File: src/rtl/stream_demux_1to2.sv
// 1:2 valid/ready stream demultiplexer with per-packet route lock.
// Each output has a one-entry registered buffer and a debug beat counter.
module stream_demux_1to2 #(
  parameter int DATA_W = 8,
  parameter int CNT_W  = 16
) (
  input  logic              clk,
  input  logic              rst_n,
  input  logic [DATA_W-1:0] in_data,
  input  logic              in_sel,
  input  logic              in_last,
  input  logic              in_valid,
  output logic              in_ready,
  output logic [DATA_W-1:0] a_data,
  output logic              a_last,
  output logic              a_valid,
  input  logic              a_ready,
  output logic [DATA_W-1:0] b_data,
  output logic              b_last,
  output logic              b_valid,
  input  logic              b_ready,
  output logic [CNT_W-1:0]  a_count,
  output logic [CNT_W-1:0]  b_count,
  output logic              busy
);

  typedef enum logic [1:0] {IDLE, LOCK_A, LOCK_B} state_t;

  state_t              state_q, state_d;
  logic [DATA_W-1:0]   a_data_q, b_data_q;
  logic                a_last_q, b_last_q;
  logic                a_valid_q, b_valid_q;
  logic [CNT_W-1:0]    a_count_q, b_count_q;

  logic                route_b;
  logic                in_hs;
  logic                a_load, b_load;

  // Select only matters between packets; once locked, the state decides.
  assign route_b  = (state_q == LOCK_B) || ((state_q == IDLE) && in_sel);
  assign in_ready = route_b ? (!b_valid_q || b_ready) : (!a_valid_q || a_ready);
  assign in_hs    = in_valid && in_ready;
  assign a_load   = in_hs && !route_b;
  assign b_load   = in_hs && route_b;

  always_comb begin
    state_d = state_q;
    if (in_hs) begin
      if (in_last) begin
        state_d = IDLE;
      end else if (state_q == IDLE) begin
        state_d = in_sel ? LOCK_B : LOCK_A;
      end
    end
  end

  always_ff @(posedge clk or negedge rst_n) begin
    if (!rst_n) begin
      state_q <= IDLE;
    end else begin
      state_q <= state_d;
    end
  end

  // A full buffer being drained can be refilled on the same edge.
  always_ff @(posedge clk or negedge rst_n) begin
    if (!rst_n) begin
      a_data_q  <= '0;
      a_last_q  <= 1'b0;
      a_valid_q <= 1'b0;
      a_count_q <= '0;
    end else begin
      if (a_load) begin
        a_data_q  <= in_data;
        a_last_q  <= in_last;
        a_valid_q <= 1'b1;
        a_count_q <= a_count_q + 1'b1;
      end else if (a_ready) begin
        a_valid_q <= 1'b0;
      end
    end
  end

  always_ff @(posedge clk or negedge rst_n) begin
    if (!rst_n) begin
      b_data_q  <= '0;
      b_last_q  <= 1'b0;
      b_valid_q <= 1'b0;
      b_count_q <= '0;
    end else begin
      if (b_load) begin
        b_data_q  <= in_data;
        b_last_q  <= in_last;
        b_valid_q <= 1'b1;
        b_count_q <= b_count_q + 1'b1;
      end else if (b_ready) begin
        b_valid_q <= 1'b0;
      end
    end
  end

  assign a_data  = a_data_q;
  assign a_last  = a_last_q;
  assign a_valid = a_valid_q;
  assign b_data  = b_data_q;
  assign b_last  = b_last_q;
  assign b_valid = b_valid_q;
  assign a_count = a_count_q;
  assign b_count = b_count_q;
  assign busy    = (state_q != IDLE) || a_valid_q || b_valid_q;

endmodule

File: config.mk
export PLATFORM = asap7
export DESIGN_NAME = stream_demux_1to2
export DESIGN_NICKNAME = d
export VERILOG_FILES = /design/src/rtl/stream_demux_1to2.sv
export SDC_FILE = /design/constraint.sdc
export NUM_CORES = 1
export LEC_CHECK = 0
export BUFFER_PORTS_ARGS = -buffer_cell BUFx2_ASAP7_75t_R
export CAP_MARGIN = 40
export CORE_MARGIN = 1.2
export CORE_UTILIZATION = 51
export CORNER = TC
export CTS_CLUSTER_DIAMETER = 20
export CTS_CLUSTER_SIZE = 25
export DETAILED_ROUTE_END_ITERATION = 8
export GPL_TIMING_DRIVEN = 0
export PLACE_DENSITY_LB_ADDON = 0.1
export SYNTH_ARGS = -nofsm -noshare
export SYNTH_HDL_FRONTEND = slang
export SYNTH_SLANG_ARGS = --single-unit
File: constraint.sdc
# times in ps, capacitances in fF
create_clock -name clk -period 498 [get_ports clk]
set_clock_uncertainty 10 [all_clocks]
set_input_delay 99.6 -clock clk [delete_from_list [all_inputs] [get_ports clk]]
set_output_delay 99.6 -clock clk [all_outputs]
set_load 5 [all_outputs]
* Yosys cells after proc, flatten, opt, wreduce, memory -nomap -nowiden
Cells that the tools add are included.
** Word-level totals
- Bits in registers :: 54
- Bits of input ports :: 15
- Output and inout port bits :: 54
- Logic and storage cells :: 38
** Cells by class
- $add $sub $neg :: 2
- Equality and inequality tests :: 1
- Multiplexer cells :: 8
- Reduce and logical (&&, ||, !) cells :: 18
** Operators by type and width (number)
- adder 16 x 1 -> 16 bit, second input constant :: 2
- nonzero test 2 bit :: 4
- two-way mux 2 bit :: 3
- logical OR 1 bit :: 5
- two-way mux 1 bit :: 5
- logical AND 1 bit :: 4
- zero test 1 bit :: 3
- equality test 2 bit, second input constant :: 1
- zero test 2 bit :: 1
- AND reduction 2 bit :: 1

* Longest topological paths before layout
- Depth after elaboration :: 7
- Gate-level depth with buffers :: 7
- Gate-level depth less buffers :: 5

* Worst setup path after synthesis
OpenSTA, ideal clock, no wires.
- Path type :: in2reg
- From :: input port in_valid
- To :: register b_count_q[13], in the netlist b_count[13]
- Library setup time :: 28.0 ps
- Arrival :: 270.5 ps
- Required time :: 460.0 ps
- Slack :: 189.5 ps
- Stages on the path :: 7
- Path buffers :: 2
- Path through :: BUFx6f OAI21x1 AO211x2 OR4x1 BUFx3 OR4x1 XNOR2x1
** Between the ends
- Word-level cells in the longest chain between the ends :: 2
** RTL lines
- start, declared :: line 12 : input logic in_valid,
- logical AND 1 bit :: line 42 : assign in_hs = in_valid && in_ready;
- logical AND 1 bit :: line 44 : assign b_load = in_hs && route_b;
- end signal, assigned :: line 95 : b_count_q <= b_count_q + 1'b1;
- end, declared :: line 33 : logic [CNT_W-1:0] a_count_q, b_count_q;
Every way passes these cells.
A chain may end at the register's enable or synchronous reset.

* Worst setup path in the final report
- From :: register state_q[1]
- To :: output port in_ready
** Between the ends
- Word-level cells in the longest chain between the ends :: 4
- Elaborated cells on any way between the ends :: 5
- Classes of those cells :: 1 x eq/ne; 1 x mux; 3 x reduce/logical
** RTL lines
- start, declared :: line 29 : state_t state_q, state_d;
- start signal, assigned :: line 61 : state_q <= state_d;
- zero test 2 bit :: line 40 : assign route_b = (state_q == LOCK_B) || ((state_q == IDLE) && in_sel);
- logical AND 1 bit :: line 40
- logical OR 1 bit (*) :: line 40
- two-way mux 1 bit (*) :: line 41 : assign in_ready = route_b ? (!b_valid_q || b_ready) : (!a_valid_q || a_ready);
- end, declared :: line 13 : output logic in_ready,
Every way passes the cells marked *; elsewhere a longest branch is shown, timed or not.

==> results.md <==
* Skew-Pair Late Insertion Delay at 60 ps
* Finished Layout Cells at between 400 and 500
* Core area at between 70 and 80 um2
* Final Hold Viols at 0
* Num CTS Buffers at 5
* VDD IR-drop max at approximately 2600 uV
* Number of DRC markers in iteration 0 at 59
* Grt ovf at 0
* Layout net count at between 300 and 400
* Post-DRT Antenna Nets at 0
* Maximum clock rate at between 2 and 3 GHz
* Pre-Repair DR Iteration Count at 2
* FF-to-FF path depth at 6
* Ant. Diodes at 0
* Final setup viols at 0
* Reg clk slew, reported paths at around 52 ps
* H-Tree Depth at 2
* Max cap viols at 0
* Num rows at 31
* Initial Util at 52.8%
* Share of layout cells above drive strength 1 at 36.5%
* Most frequent cells in the layout: 75 x BUFx2, 58 x INVx1, 54 x DFFASRHQNx1, 54 x TIEHIx1, 25 x XNOR2x2
* Min-delay src: in_data[3]
* Syn Area/Cell at ~0.15 um2
* Register area at ~20 um2
* Number of global-route vias before repair at ~2,400
* Synth unique cells at 22
* Fin. max-slew vios at 0
* Setup Fix Bufs, Post-CTS at 0
* DP HPWL at ~500 um
* Critical path class: reg2out
* Post-Syn Instances at around 250
* IO buf count at 67
* Hold_buf cts at 0
* CTS Root Cell: BUFx2
* Die H at ~11 um
* Crit path required time at approximately 400 ps
* First-pass GRT wire length at around 1100 um
* Die Wd at 11.0 um
* Setup crit end kind: output pin
* Syn-to-layout area delta at 26.1%
* RSZ-0062 raised after global routing: no
* Layout Utilization at around 67%
* R2R Setup Slk at a little over 200 ps
* WP data arrival at between 200 and 300 ps
* Cts repair resizes at 0
* Worst slew pin tran at roughly 240 ps
* Slew HR at between 20% and 30%
* PD cells at 11,400 mW/mm2
* RR Endpoint: a_count[9]$_DFFE_PN0P_
* Minimum clock period at slightly below 400 ps
* Worst hold path type: in2reg
* Most common cell after layout, fill and taps aside: BUFx2
* Pin count of the biggest net entering global routing at 55
* Sequential share of the synthesized area at 54.7%
* Status: completed
* FF-to-FF Start: state_q[1]$_DFFE_PN0P_
* Multi-input combinational cell area at roughly 14 um2
* TritonCTS clock tree: done
* Die Area at 120 um2
* Hold Crit Depth at 2
* Crit path max fanout at 7
* Inst Count DP at around 430
* Post-Route WL at 663 um
* Synth warn at 1
* Period utilization at 77.7%
* Vias at roughly 2,500
* Final Wtd Congestion at roughly 0.51
* Worst Hold Path EP: b_data[3]$_DFFE_PN0P_
* IO Count at 69
* Seq cells post-synth at 54
* Synthesized area at roughly 37 um2
* Gr usage total at 6.81%
* DR DRC count at 0
* Max clock buf depth at 2
* Fill count at 418
* Drt wl/cell at 1.52 um
* Vias per cell at 5.71
* Worst setup SP type: flop
* Leakage at roughly 30 nW
* Power consumption at between 500 and 600 uW
* Clock sinks at 54
* Setup TNS at 0 ps
## cell families (layout without fill, tap and decap cells)
family,after synthesis,after routing,share of synthesized area [%]
AO/OA/AOI/OAI,27,27,7.28
XOR/XNOR,29,29,12.6
buffers and inverters,64,139,8.22
flip-flops,54,54,54.7
other,1,54,0.117
AND/OR/NAND/NOR,70,70,17.1
## layer usage
| layer | track usage (%) | part of all wire [%] | vias to the layer above | wire length, um |
|---|---|---|---|---|
| M1 | - | - | 947 | - |
| M2 | 14.7 | 38 | 1360 | 253 |
| M3 | 13.5 | 48 | 134 | 321 |
| M4 | 2.83 | 8.4 | 45 | 56 |
| M5 | 2.38 | 4.7 | 0 | 31 |
| M6 | 0 | 0 | 0 | 0 |
| M7 | 0 | 0 | - | 0 |
## worst max-delay path by stage
| stage | start | endpoint |
|---|---|---|
| final | state_q[1]$_DFFE_PN0P_ | in_ready |
| after global routing | state_q[1]$_DFFE_PN0P_ | in_ready |
| after CTS | state_q[1]$_DFFE_PN0P_ | in_ready |
| after detailed placement | in_sel | in_ready |
| after global placement | in_sel | in_ready |
| after floorplan | in_valid | b_count[13]$_DFFE_PN0P_ |
## final cells by class
class | instances | share of cell area [%]
buffer | 6 | 1.14
clock buffer | 6 | 1.20
clock inverter | 2 | 0.401
inverter | 58 | 5.37
multi-input combinational | 126 | 29.3
sequential | 54 | 43.4
tap | 62 | 3.83
tie | 54 | 5.00
timing repair buffer | 67 | 10.3
## flip-flops by register name, indices dropped and copies added, names as in the netlist
| signal | cells |
|---|---|
| a_last | 1 |
| a_valid | 1 |
| a_data | 8 |
| state_q | 2 |
| b_last | 1 |
| b_count | 16 |
| b_data | 8 |
| b_valid | 1 |
| a_count | 16 |
## cell usage after synthesis
master	number	share of area, %
BUFx6f	1	0.39
AO21x1	20	4.7
XNOR2x2	25	11
XNOR2x1	4	1.9
INVx1	58	6.8
OAI21x1	3	0.93
AO211x2	1	0.62
BUFx2	3	0.58
BUFx3	2	0.47
OR2x2	5	1.2
OA22x2	2	0.78
NOR2x1	6	1.4
DFFASRHQNx1	54	55
AND3x1	1	0.23
OA21x2	1	0.27
AND2x2	21	4.9
AND4x1	3	0.82
OR5x1	2	0.62
TIEHIx1	1	0.12
OR3x1	15	3.5
OR4x1	13	3.5
NAND2x1	4	0.93
## power by group
group / leakage, nW / internal [mW] / switching (mW)
clock: 0.878 / 0.0212 / 0.0421
sequential: 9.24 / 0.178 / 0.0305
combinational: 19.5 / 0.109 / 0.157
## critical path, stage by stage (launching register included)
cell and delay, ps:
DFFASRHQNx1 80, INVx1 19, OA21x2 35, NOR2x1 16, AO21x1 29, INVx1 11, BUFx2 27
## through the flow
stage	area [um2]	setup slack (ps)	hold slack, ps
2_1_floorplan	39.8	190	66.0
3_3_place_gp	46.5	157	59.8
3_5_place_dp	46.5	157	59.8
4_1_cts	47.2	110	38.1
5_1_grt	47.2	98.0	36.7
6_report	47.2	111	40.3
(Power assumes the default switching activity.)
